### config.mk
export PLATFORM = ihp-sg13g2
export DESIGN_NAME = mem_arbiter
export DESIGN_NICKNAME = d
export VERILOG_FILES = /design/src/rtl/mem_arbiter_pkg.sv /design/src/rtl/mem_arbiter_arb_pick.sv /design/src/rtl/mem_arbiter.sv
export SDC_FILE = /design/constraint.sdc
export NUM_CORES = 1
export LEC_CHECK = 0
export BUFFER_PORTS_ARGS = -buffer_cell sg13g2_buf_2
export CORE_MARGIN = 18
export CORE_UTILIZATION = 32
export DETAILED_ROUTE_END_ITERATION = 7
export GPL_TIMING_DRIVEN = 1
export PLACE_DENSITY = 0.85
export SLEW_MARGIN = 10
export SYNTH_ARGS = -nofsm -noshare
export SYNTH_HDL_FRONTEND = slang
export SYNTH_SLANG_ARGS = --single-unit
### constraint.sdc
create_clock -name clk -period 1.16 [get_ports clk]
set_input_delay 0.174 -clock clk [delete_from_list [all_inputs] [get_ports clk]]
set_output_delay 0.174 -clock clk [all_outputs]
set_load 0.05 [all_outputs]
### src/rtl/mem_arbiter_pkg.sv
// Shared types for the cpu memory arbiter (package mem_pkg).
// Supplies the codebase `WORD width when no other file has defined it.
`ifndef WORD
`define WORD 32
`endif

package mem_pkg;

  typedef enum logic {
    IDLE,
    WAIT
  } arb_state_t;

  localparam logic OWNER_IF = 1'b0;
  localparam logic OWNER_D  = 1'b1;

endpackage

### src/rtl/mem_arbiter_arb_pick.sv
// Combinational two-way picker between fetch and data requests.
// Fixed data priority by default; round-robin on `last` when MEM_ARB_RR_EN is defined.
module arb_pick
  import mem_pkg::*;
(
  input  logic if_req,
  input  logic d_req,
`ifdef MEM_ARB_RR_EN
  input  logic last,
`endif
  output logic grant_if,
  output logic grant_d
);

  always_comb begin
`ifdef MEM_ARB_RR_EN
    // On contention the requester that did not win the previous grant goes first.
    grant_d = d_req && (!if_req || (last == OWNER_IF));
`else
    grant_d = d_req;
`endif
    grant_if = if_req && !grant_d;
  end

endmodule

### src/rtl/mem_arbiter.sv
// Shares one single-ported, fixed-latency memory between cpu fetch and load/store.
// Optional macro MEM_ARB_RR_EN selects round-robin contention instead of data priority.
module mem_arbiter
  import mem_pkg::*;
#(
  parameter int unsigned LATENCY = 2,
  parameter int unsigned ADDR_W  = `WORD
) (
  input  logic               clk,
  input  logic               rst,
  input  logic               if_req,
  input  logic [ADDR_W-1:0]  if_addr,
  output logic               if_gnt,
  output logic               if_rvalid,
  output logic [`WORD-1:0]   if_rdata,
  input  logic               d_req,
  input  logic               d_we,
  input  logic [ADDR_W-1:0]  d_addr,
  input  logic [`WORD-1:0]   d_wdata,
  output logic               d_gnt,
  output logic               d_rvalid,
  output logic [`WORD-1:0]   d_rdata,
  output logic               mem_en,
  output logic               mem_we,
  output logic [ADDR_W-1:0]  mem_addr,
  output logic [`WORD-1:0]   mem_wdata,
  input  logic [`WORD-1:0]   mem_rdata,
  output logic               busy
);

  localparam logic [2:0] CNT_INIT = 3'(LATENCY - 1);

  arb_state_t state;
  logic [2:0] cnt;
  logic       owner;
  logic       rst_q;
  logic       grant_en;
  logic       pick_if;
  logic       pick_d;
  logic       done;
`ifdef MEM_ARB_RR_EN
  logic       last;
`endif

  arb_pick u_pick (
    .if_req   (if_req),
    .d_req    (d_req),
`ifdef MEM_ARB_RR_EN
    .last     (last),
`endif
    .grant_if (pick_if),
    .grant_d  (pick_d)
  );

  // rst_q holds grants off for the cycle after reset, so a request held
  // through reset is only accepted once the cpu side is out of reset too.
  assign grant_en = (state == IDLE) && !rst && !rst_q;
  assign busy     = (state == WAIT);

  always_comb begin
    if_gnt    = grant_en && pick_if;
    d_gnt     = grant_en && pick_d;
    mem_en    = if_gnt || d_gnt;
    mem_we    = d_gnt && d_we;
    mem_addr  = '0;
    mem_wdata = '0;
    if (d_gnt) begin
      mem_addr  = d_addr;
      mem_wdata = d_wdata;
    end else if (if_gnt) begin
      mem_addr  = if_addr;
    end
    // Response gated by rst so an in-flight access never reports completion.
    done      = (state == WAIT) && (cnt == '0) && !rst;
    if_rvalid = done && (owner == OWNER_IF);
    d_rvalid  = done && (owner == OWNER_D);
    if_rdata  = if_rvalid ? mem_rdata : '0;
    d_rdata   = d_rvalid  ? mem_rdata : '0;
  end

  always_ff @(posedge clk) begin
    if (rst) begin
      state <= IDLE;
      cnt   <= '0;
      owner <= OWNER_IF;
      rst_q <= 1'b1;
`ifdef MEM_ARB_RR_EN
      last  <= OWNER_IF;
`endif
    end else begin
      rst_q <= 1'b0;
      unique case (state)
        IDLE: begin
          if (mem_en) begin
            owner <= d_gnt ? OWNER_D : OWNER_IF;
            cnt   <= CNT_INIT;
            state <= WAIT;
`ifdef MEM_ARB_RR_EN
            last  <= d_gnt ? OWNER_D : OWNER_IF;
`endif
          end
        end
        WAIT: begin
          if (cnt == '0) state <= IDLE;
          else           cnt   <= cnt - 3'd1;
        end
        default: state <= IDLE;
      endcase
    end
  end

endmodule

==> results.yml, run 1 <==
place:
  hpwl_mm: 13.49
  port_buffers: 267
  pre_cts_ws_ps: -94.33
  dp_cells: 555
  place_congestion: 0.6163
logic_synthesis:
  syn_area_um2: 2624
  synth_cell_types: 25
  avgSynthCellArea_um2: 10.29
  ys_seq_elements: 6
  ys_seq_area_share_pct: 11.20
  yosysWarnings: 1
  synthCells: 255
layout:
  fill_cells: 43
  multi_input_area_um2: 1940
  layout.nets: 703
  stdcell_count: 569
  drive_above_1_share_pct: 72.76
  diodes: 0
  area_growth_pct: 195.0
  seq_area_um2: 299.4
run_status:
  violations: "negative setup slack"
  status: "complete, but fails checks"
setup_path:
  regToRegEndpoint: "cnt[0]$_SDFFE_PP0P_"
  crit_chain: "nor3_2, nand3b_1, buf_4, buf_8, o21ai_1, buf_4"
  cp_top_family: "buffers and inverters"
  critical_path_class: "reg -> out"
  cp-end-kind: "output port"
  crit_buf_inv: 3
  max_stage_delay_ps: 190
  critPathMaxFanout: 8
  arrival_ps: 1250
  path_common_cell: "buf_4"
  reg2reg_from: "busy$_SDFF_PP0_"
  cp.required_ps: 990
  reg2reg_depth: 5
  slowest_stage: "dfrbpq_2"
  start_kind: "flip-flop"
  reg2reg_slack_ps: 80
timing:
  drv_fanout: 0
  min_period_ps: 1424
  rsz0062_at_grt: "yes"
  worstMarginPinSlew_ps: 259.2
  slew_violations: 0
  setup_slack_ps: -263.9
  hold_viol: 0
  fmax_ghz: 0.7023
  fin_crit_sh_pct: 122.7
  setup_viol: 134
  skew_ps: 2.196
  relSlewSlack_pct: 89.66
global_routing:
  antenna_found_initial: 0
  grt_pass1_vias: 3109
  grt_max_degree: 9
  grt-ovfl-total: 0
  grt_pass1_wl_mm: 28.03
  track_usage_pct: 16.86
hold_path:
  min_from: "rst"
  hp-class: "in -> reg"
  hold_end: "rst_q$_DFF_P_"
  whs_path_depth: 1
die:
  tapCellCount: 0
  dieArea_um2: 16010
  die_h_um: 126.5
  ios: 268
  row_count: 23
  core_area_um2: 7845
  dieWidth_um: 126.5
  start_util_pct: 33.44
cts:
  cts.clk_slew.worst_paths_ps: 40
  clock-root-buffer: "buf_4"
  cts_sinks: 6
  cts_tree: "built"
  cts_buffers: 3
  hold_buffers: 0
  cts_max_level: 1
  clkLatencyLatePin_ps: 170
  cts_max_path_buffers: 2
routing:
  vias: 3637
  ant_nets: 0
  wl_per_cell_um: 42.79
  drt_first_pass_iters: 5
  drt_iter0_markers: 439
  drt_wl_total_mm: 24.35
  drcViolationCount: 0
  vias_per_cell: 6.392
power_and_ir_drop:
  power.total_uw: 1360
  leakagePower_uw: 0.1876
  power_density_nw_per_um2: 175.7
  ir_drop_mv: 2.875
job:
  drv_cap: 0
per-layer routing:
metal / global-route usage (%) / wire length [µm] / vias up
Metal1: - / - / 1422
Metal2: 39.25 / 9838 / 1779
Metal3: 28.19 / 11430 / 422
Metal4: 1.435 / 3033 / 14
Metal5: 0 / 45 / -
worst register-to-register path: cells and delay by family, from the launching register on:
kind / cells / stage delay [ps]
simple gates: 1 / 230
compound gates: 2 / 270
flops: 1 / 200
buf+inv: 2 / 260
metrics by stage:
stage	utilization [%]	setup TNS [ps]	cell area, µm²	hold slack [ps]
6_report	98.66	-24140	7740	127.5
5_1_grt	98.66	-31180	7740	124.5
4_1_cts	94.45	-10520	7410	120.3
3_5_place_dp	68.76	-3822	5394	289.4
3_3_place_gp	68.76	-1814	5394	286.4
2_1_floorplan	-	-11160	2863	206.2
cells in the mapped netlist, drive strengths merged:
cell type | instances | area (µm²)
a22oi | 1 | 10.85
inv | 37 | 201.4
nor2 | 3 | 21.77
a221oi | 1 | 14.52
a21oi | 4 | 36.29
nand2 | 1 | 7.258
nand3b | 1 | 12.70
tiehi | 1 | 7.258
nor2b | 4 | 36.29
or2 | 2 | 18.14
or3 | 1 | 14.52
nor4 | 3 | 54.43
buf | 22 | 353.8
a21o | 1 | 12.70
nand3 | 32 | 290.3
nor3 | 1 | 16.33
dfrbpq | 6 | 293.9
nand2b | 2 | 23.59
o21ai | 33 | 299.4
and2 | 99 | 898.1
layout by cell type (no fill, tap or decap), types with 2 or more instances in the layout:
master	Yosys	final
nand3_1	32	32
buf_16	0	11
dfrbpq_2	0	3
buf_1	7	21
tiehi	1	6
buf_2	1	145
or2_1	2	2
nor2_1	3	3
buf_4	4	38
nor4_2	2	2
a21oi_1	4	4
and2_2	0	95
and2_1	99	4
buf_8	10	116
nor2b_1	4	4
dfrbpq_1	6	3
o21ai_1	33	33
inv_1	37	36
state kept, by name, summed over array words and instances, names as in the netlist:
signal,count
cnt,3
busy,1
owner,1
rst_q,1
worst max-delay path by stage:
stage	start	end	slack, ps	cells after the start
after CTS	rst_q$_DFF_P_	mem_addr[25]	-140	6
final	busy$_SDFF_PP0_	mem_addr[30]	-260	6
after global placement	rst	mem_wdata[4]	-60	6
after floorplan	busy$_SDFF_PP0_	mem_addr[10]	-250	6
after global routing	busy$_SDFF_PP0_	mem_addr[12]	-330	6
after detailed placement	rst	mem_wdata[6]	-90	6
repair_timing:
action,in CTS,in global routing
setup buffers,7,8
resized for setup,260,35
gates cloned,0,0
endpoints found under the setup margin,133,134
pin swaps,14,13
where the power goes:
part / total (µW) / switching, µW / internal (µW)
Clock: 178 / 73.8 / 104
Combinational: 886 / 462 / 423
Sequential: 296 / 5.44 / 291
final cells by class:
class | count | area share [%]
sequential | 6 | 3.868
timing repair buffer | 327 | 67.23
tie | 6 | 0.5626
inverter | 37 | 2.625
multi-input combinational | 189 | 25.06
clock buffer | 4 | 0.6564
cells by family after synthesis:
kind of cell,after synthesis,share of synthesized area (%)
other,1,0.2766
DFF,6,11.20
buffers and inverters,59,21.16
AOI/OAI and AO/OA,40,14.24
and+or+nand+nor,149,53.11
Note: power is estimated with default switching activity, not from simulation.
==> run 2: changes to the inputs <==
--- a/config.mk
+++ b/config.mk
@@ -5,12 +5,12 @@
 export SDC_FILE = /design/constraint.sdc
 export NUM_CORES = 1
 export LEC_CHECK = 0
-export BUFFER_PORTS_ARGS = -buffer_cell sg13g2_buf_2
 export CORE_MARGIN = 18
-export CORE_UTILIZATION = 32
+export CORE_UTILIZATION = 55
 export DETAILED_ROUTE_END_ITERATION = 7
+export DONT_BUFFER_PORTS = 1
 export GPL_TIMING_DRIVEN = 1
-export PLACE_DENSITY = 0.85
+export PLACE_DENSITY = 0.72
 export SLEW_MARGIN = 10
 export SYNTH_ARGS = -nofsm -noshare
 export SYNTH_HDL_FRONTEND = slang
==> run 2 against run 1 <==
Compared with the run above:
- sequential share of layout area grew 2.7 points
- total power shrank 26%
- die area shrank 31%
- first-iteration DRC count shrank 45%
- flip-flop and latch count is the same
- global-route usage shrank 2.1 points
- count of clock-buffer cells in the layout is the same
- the run still ends with negative setup slack unresolved
- critical path type unchanged
- clock skew grew 0.87 ps
==> results.yml, run 2 (synthesis results as in run 1) <==
layout:
  final_cell_area_um2: 4523
  regMostFlops: "cnt"
  diodes: 0
  drive_above_1_share_pct: 55.72
  layout.nets: 466
  area_growth_pct: 72.41
  final_common_cell: "and2_2"
  fill_cells: 57
  largest_register_ff_count: 3
  final_cell_mix: "95 x and2_2, 60 x buf_8, 35 x inv_1"
timing:
  setup_viol: 136
  worstMarginPinSlew_ps: 376.1
  slew_violations: 0
  fmax_ghz: 0.7150
  relSlewSlack_pct: 85.00
  skew_ps: 3.064
  hold_viol: 0
  drv_fanout: 0
  fin_crit_sh_pct: 120.6
  rsz0062_at_grt: "yes"
  setup_slack_ps: -238.7
  min_period_ps: 1399
  fin_hold_ws_ps: 48.28
routing:
  metal3WireLength_mm: 5.912
  metal2_length_mm: 7.125
  wl_per_cell_um: 46.00
  vias: 2420
  wl_metal4_mm: 2.122
  drt_wl_total_mm: 15.27
  drt_first_pass_iters: 4
  drt_iter0_markers: 240
  vias_per_cell: 7.289
  drcViolationCount: 0
  ant_nets: 0
power_and_ir_drop:
  power_density_nw_per_um2: 223.3
  leakagePower_uw: 0.1008
  ir_drop_mv: 3.706
setup_path:
  critical_path_class: "reg -> out"
  reg2reg_slack_ps: -160
  cp-end-kind: "output port"
  critPathMaxFanout: 7
  start_kind: "flip-flop"
  cp.required_ps: 990
  arrival_ps: 1220
cts:
  cts_sinks: 6
  cts_tree: "built"
  clkLatencyLatePin_ps: 150
  cts_max_level: 1
  cts.clk_slew.worst_paths_ps: 50
  cts_buffers: 3
  hold_buffers: 0
  clock-root-buffer: "buf_2"
  cts_max_path_buffers: 2
global_routing:
  busiest_layer: "Metal2"
  grt_max_degree: 37
  grt_pass1_wl_mm: 17.12
  grt-ovfl-total: 0
  metal3_usage_pct: 21.11
  track_usage_pct: 14.75
  antenna_found_initial: 0
  grt_use_metal2_pct: 38.76
  use_metal4_pct: 1.660
  grt_pass1_vias: 1923
die:
  row_count: 18
  die_h_um: 105.1
  dieWidth_um: 105.1
  start_util_pct: 56.18
  tapCellCount: 0
  dieArea_um2: 11040
  core_area_um2: 4670
  ios: 268
place:
  pre_cts_ws_ps: 21.29
  hpwl_mm: 10.18
  place_congestion: 0.6499
  port_buffers: 0
  dpl_cell_area_um2: 3707
job:
  drv_cap: 0
run_status:
  violations: "negative setup slack"
  status: "complete, but fails checks"
hold_path:
  hp-class: "in -> reg"
==> run 2: cell count changes in the layout (fill, tap and decap cells not counted), sizes merged <==
cell	before	now
buf	331	94
==> run 2: timing repair <==
item	CTS	global route
pin swaps	30	49
gates resized for setup	48	32
setup endpoints to repair	118	134
setup buffers	14	5
hold endpoints to repair	0	0
==> run 2: stage by stage <==
| stage | util (%) | std cells | power, µW | TNS (ps) |
|---|---|---|---|---|
| after floorplan | - | 260 | 643.5 | -11160 |
| after global placement | 79.37 | 311 | 765.1 | 0 |
| after detailed placement | 79.37 | 311 | 773.7 | 0 |
| after CTS | 89.82 | 328 | 946.7 | -5609 |
| after global routing | 96.85 | 332 | 1036 | -24610 |
| final | 96.85 | 332 | 1010 | -19170 |
==> run 2: layout make-up <==
cell class              instances  area [µm²]  area share [%]
flip-flops and latches          6       297.6           6.578
clock buffers                   4       34.47          0.7621
repair buffers                 90        2003           44.28
tie cells                       6       43.55          0.9627
multi-input cells             189        1940           42.88
inverters                      37       205.0           4.533
==> run 2: power breakdown <==
part / switching [µW] / internal (µW)
combinational: 344 / 255
clock: 55.3 / 60.6
sequential: 5.36 / 290
==> run 2: critical path: stages (launching register included) <==
cell and delay [ps]:
dfrbpq_2 210, nor3_2 130, buf_1 120, buf_2 90
buf_8 90, buf_1 80, nand3_1 120, o21ai_1 100
buf_8 130
==> run 2: final timing paths <==
check,startpoint,to,cells after the start
worst max register to register,busy$_SDFF_PP0_,busy$_SDFF_PP0_,8
worst max-delay path,busy$_SDFF_PP0_,mem_addr[31],8
worst min register to register,cnt[2]$_SDFFE_PP0P_,cnt[2]$_SDFFE_PP0P_,3
worst min-delay path,rst,rst_q$_DFF_P_,0
==> run 2: layer usage <==
metal | part of all wire, % | up-vias
Metal1 | - | 952
Metal2 | 47 | 1168
Metal4 | 14 | 8
Metal3 | 39 | 292
Metal5 | 0.73 | -
==> run 3: changes to the inputs <==
--- a/config.mk
+++ b/config.mk
@@ -5,11 +5,11 @@
 export SDC_FILE = /design/constraint.sdc
 export NUM_CORES = 1
 export LEC_CHECK = 0
+export ABC_AREA = 1
 export CORE_MARGIN = 18
 export CORE_UTILIZATION = 55
 export DETAILED_ROUTE_END_ITERATION = 7
 export DONT_BUFFER_PORTS = 1
-export GPL_TIMING_DRIVEN = 1
 export PLACE_DENSITY = 0.72
 export SLEW_MARGIN = 10
 export SYNTH_ARGS = -nofsm -noshare
==> run 3 against run 2 <==
Compared with the run above:
- the run now fails in detailed placement (3_5_place_dp)
- synthesized cell count grew 10%
- synthesized area is 0.48% lower
==> results.yml, run 3 <==
run_status:
  status: "aborted with a tool error"
  haltStage: "detailed placement (3_5_place_dp)"
  firstError: "[ERROR DPL-0038] Utilization greater than 100%, impossible to legalize"
logic_synthesis:
  yosysWarnings: 1
  synth_cell_types: 18
  ys_seq_area_share_pct: 11.26
  netlist_top_cells_count: "71 x inv_1, 36 x nor2_1, 34 x o21ai_1"
  synth_compound_area_share_pct: 12.86
  yosys_most_used_dff: "dfrbpq_1"
  yosys.area_share.simple_pct: 50.31
  avgSynthCellArea_um2: 9.292
  yosysMostFrequentCell: "inv_1"
  muxShareOfSynthArea_pct: 0
  synth_xor_area_share_pct: 0
  ys_seq_elements: 6
  synth_top_area_share_pct: 14.80
  synth_top_area_cell: "inv_1"
  syn_area_um2: 2611
  synthCells: 281
  synth_comb_area_leader: "simple AND/OR/NAND/NOR gates"
  ys_top_cells_by_area: "inv_1 15%, nor2_2 13%, o21ai_1 12%, nor2b_1 11%, dfrbpq_1 11%"
die:
  row_count: 17
  die_h_um: 104.9
  ios: 268
  dieWidth_um: 104.9
  start_util_pct: 59.19
place:
  port_buffers: 0
  place_congestion: 0.7215
run 3: cell types whose count changed after synthesis, sizes merged, moves of 6 or more:
cell / change
nor2: +65
nand3: -32
and2: -99
nor2b: +29
inv: +37
buf: -6
nand2: +41
run 3: logic make-up after synthesis:
family / Yosys count
AOI/OAI and AO/OA: 37
buffers and inverters: 90
DFF: 6
other: 1
and+or+nand+nor: 147
run 3: per-stage QoR:
stage	hold WS (ps)	setup WS (ps)
after global placement	209.4	53.42
after floorplan	206.2	-294.4
==> run 4: changes to the inputs <==
--- a/config.mk
+++ b/config.mk
@@ -6,11 +6,11 @@
 export NUM_CORES = 1
 export LEC_CHECK = 0
 export ABC_AREA = 1
-export CORE_MARGIN = 18
-export CORE_UTILIZATION = 55
+export CORE_AREA = 18 18 109 112
 export DETAILED_ROUTE_END_ITERATION = 7
+export DIE_AREA = 0 0 127 130
 export DONT_BUFFER_PORTS = 1
-export PLACE_DENSITY = 0.72
+export PLACE_DENSITY_LB_ADDON = 0.15
 export SLEW_MARGIN = 10
 export SYNTH_ARGS = -nofsm -noshare
 export SYNTH_HDL_FRONTEND = slang
==> run 4 against run 3 <==
Compared with the run above:
- the flow now finishes, with violations (negative setup slack)
- synthesized cell count unchanged
- synthesized area unchanged
==> results.yml, run 4 <==
run_status:
  status: "complete, but fails checks"
  violations: "negative setup slack"
setup_path:
  start_kind: "flip-flop"
  max_stage_delay_ps: 200
  arrival_ps: 1270
  critical_path_class: "reg -> out"
  slowest_stage: "dfrbpq_2"
  startpoint: "busy$_SDFF_PP0_"
  reg2reg_from: "busy$_SDFF_PP0_"
  cp-end-kind: "output port"
  crit_chain: "nor3_2, buf_1, nand2_2, buf_2, buf_8, buf_1, o21ai_1, buf_8"
  critPathMaxFanout: 6
  cp.required_ps: 990
timing:
  setup_slack_ps: -279.1
  fin_hold_ws_ps: 38.06
  skew_ps: 1.112
  fin_crit_sh_pct: 124.1
  drv_fanout: 0
  rsz0062_at_grt: "yes"
  worstMarginPinSlew_ps: 239.4
  slew_violations: 0
  setup_viol: 131
  relSlewSlack_pct: 90.45
  fmax_ghz: 0.6949
  hold_viol: 0
  min_period_ps: 1439
global_routing:
  grt_pass1_wl_mm: 21.07
  grt_max_degree: 9
  grt-ovfl-total: 0
  antenna_found_initial: 0
  grt_pass1_vias: 2378
  track_usage_pct: 11.97
die:
  row_count: 24
  start_util_pct: 31.72
  dieArea_um2: 16510
  die_h_um: 130
  dieWidth_um: 127
  tapCellCount: 0
  core_area_um2: 8230
  ios: 268
power_and_ir_drop:
  leakagePower_uw: 0.2031
  ir_drop_mv: 6.106
  power.total_uw: 1295
  power_density_nw_per_um2: 173.1
logic_synthesis:
  synth_top_area_cell: "inv_1"
  yosys_most_used_dff: "dfrbpq_1"
  ys_seq_elements: 6
  ys_seq_area_share_pct: 11.26
  synth_cell_types: 18
  syn_area_um2: 2611
  yosysWarnings: 1
  avgSynthCellArea_um2: 9.292
  yosysMostFrequentCell: "inv_1"
  synth_top_area_share_pct: 14.80
  ys_top_cells_by_area: "inv_1 15%, nor2_2 13%, o21ai_1 12%, nor2b_1 11%, dfrbpq_1 11%"
  synthCells: 281
  netlist_top_cells_count: "71 x inv_1, 36 x nor2_1, 34 x o21ai_1"
hold_path:
  min_from: "rst"
  hp-class: "in -> reg"
cts:
  hold_buffers: 0
  clock-root-buffer: "buf_4"
  cts_tree: "built"
  cts.clk_slew.worst_paths_ps: 30
  cts_sinks: 6
  clkLatencyLatePin_ps: 160
  cts_max_level: 1
  cts_buffers: 3
  cts_max_path_buffers: 2
layout:
  diodes: 0
  final_common_cell: "buf_8"
  drive_above_1_share_pct: 65.49
  area_growth_pct: 186.5
  final_cell_mix: "158 x buf_8, 70 x inv_1, 66 x nor2_2"
  layout.nets: 615
  stdcell_count: 481
  regMostFlops: "cnt"
  fill_cells: 207
  largest_register_ff_count: 3
job:
  drv_cap: 0
routing:
  vias: 2559
  drt_iter0_markers: 287
  drt_first_pass_iters: 4
  vias_per_cell: 5.320
  drt_wl_total_mm: 17.28
  ant_nets: 0
  wl_per_cell_um: 35.93
  drcViolationCount: 0
place:
  place_congestion: 0.6416
  port_buffers: 0
  hpwl_mm: 12.47
  dp_cells: 440
## run 4: report_power, final
group	internal, µW	total, µW	switching, µW
Sequential	298	307	8.85
Combinational	408	823	414
Clock	104	165	61.0
## run 4: final cells by class
cell class                      instances  area [µm²]  area share, %
Clock buffer                            4       50.80         0.6791
Timing Repair Buffer                  207        4750          63.50
Multi-Input combinational cell        184        1911          25.54
Tie cell                                6       43.55         0.5821
Sequential cell                         6       297.6          3.978
Inverter                               74       428.2          5.724
## run 4: worst paths after layout
| kind | to | slack [ps] | cells after the start |
|---|---|---|---|
| hold reg to reg | cnt[2]$_SDFFE_PP0P_ | 340 | 2 |
| setup reg to reg | cnt[1]$_SDFFE_PP0P_ | 140 | 9 |
| hold / removal | rst_q$_DFF_P_ | 40 | 0 |
| setup / recovery | mem_addr[31] | -280 | 8 |
## run 4: what timing repair did
action	4_1_cts	5_1_grt
gates cloned	0	0
resized for setup	65	48
setup endpoints to repair	129	134
setup buffers	19	20
pin swaps	10	15
hold endpoints to repair	0	0
## run 4: metrics by stage
| step | setup TNS, ps | setup WS (ps) | instance area (µm²) | utilization, % |
|---|---|---|---|---|
| 4_1_cts | -12740 | -148.6 | 6788 | 82.47 |
| 6_report | -23270 | -279.1 | 7481 | 90.90 |
| 3_5_place_dp | -2.449 | -1.446 | 6115 | 74.29 |
| 2_1_floorplan | -16580 | -294.4 | 2858 | - |
| 3_3_place_gp | 0 | 30.25 | 6115 | 74.29 |
| 5_1_grt | -32930 | -350.2 | 7481 | 90.90 |
## run 4: worst max-delay path, delay by kind of cell (launching register included)
kind	cells	cell delay [ps]
compound gates	1	160
buf+inv	5	510
flops	1	200
simple gates	2	230
## run 4: cell families after synthesis
group                  synth area share (%)
AO/OA/AOI/OAI                         12.86
AND/OR/NAND/NOR                       50.31
flip-flops                            11.26
buffers and inverters                 25.30
other                                0.2780
## run 4: layer usage
layer	up-vias	wire, µm	track usage [%]
Metal5	-	7	0
Metal1	1207	-	-
Metal4	2	700	0.3622
Metal2	1240	10070	32.79
Metal3	110	6503	16.51
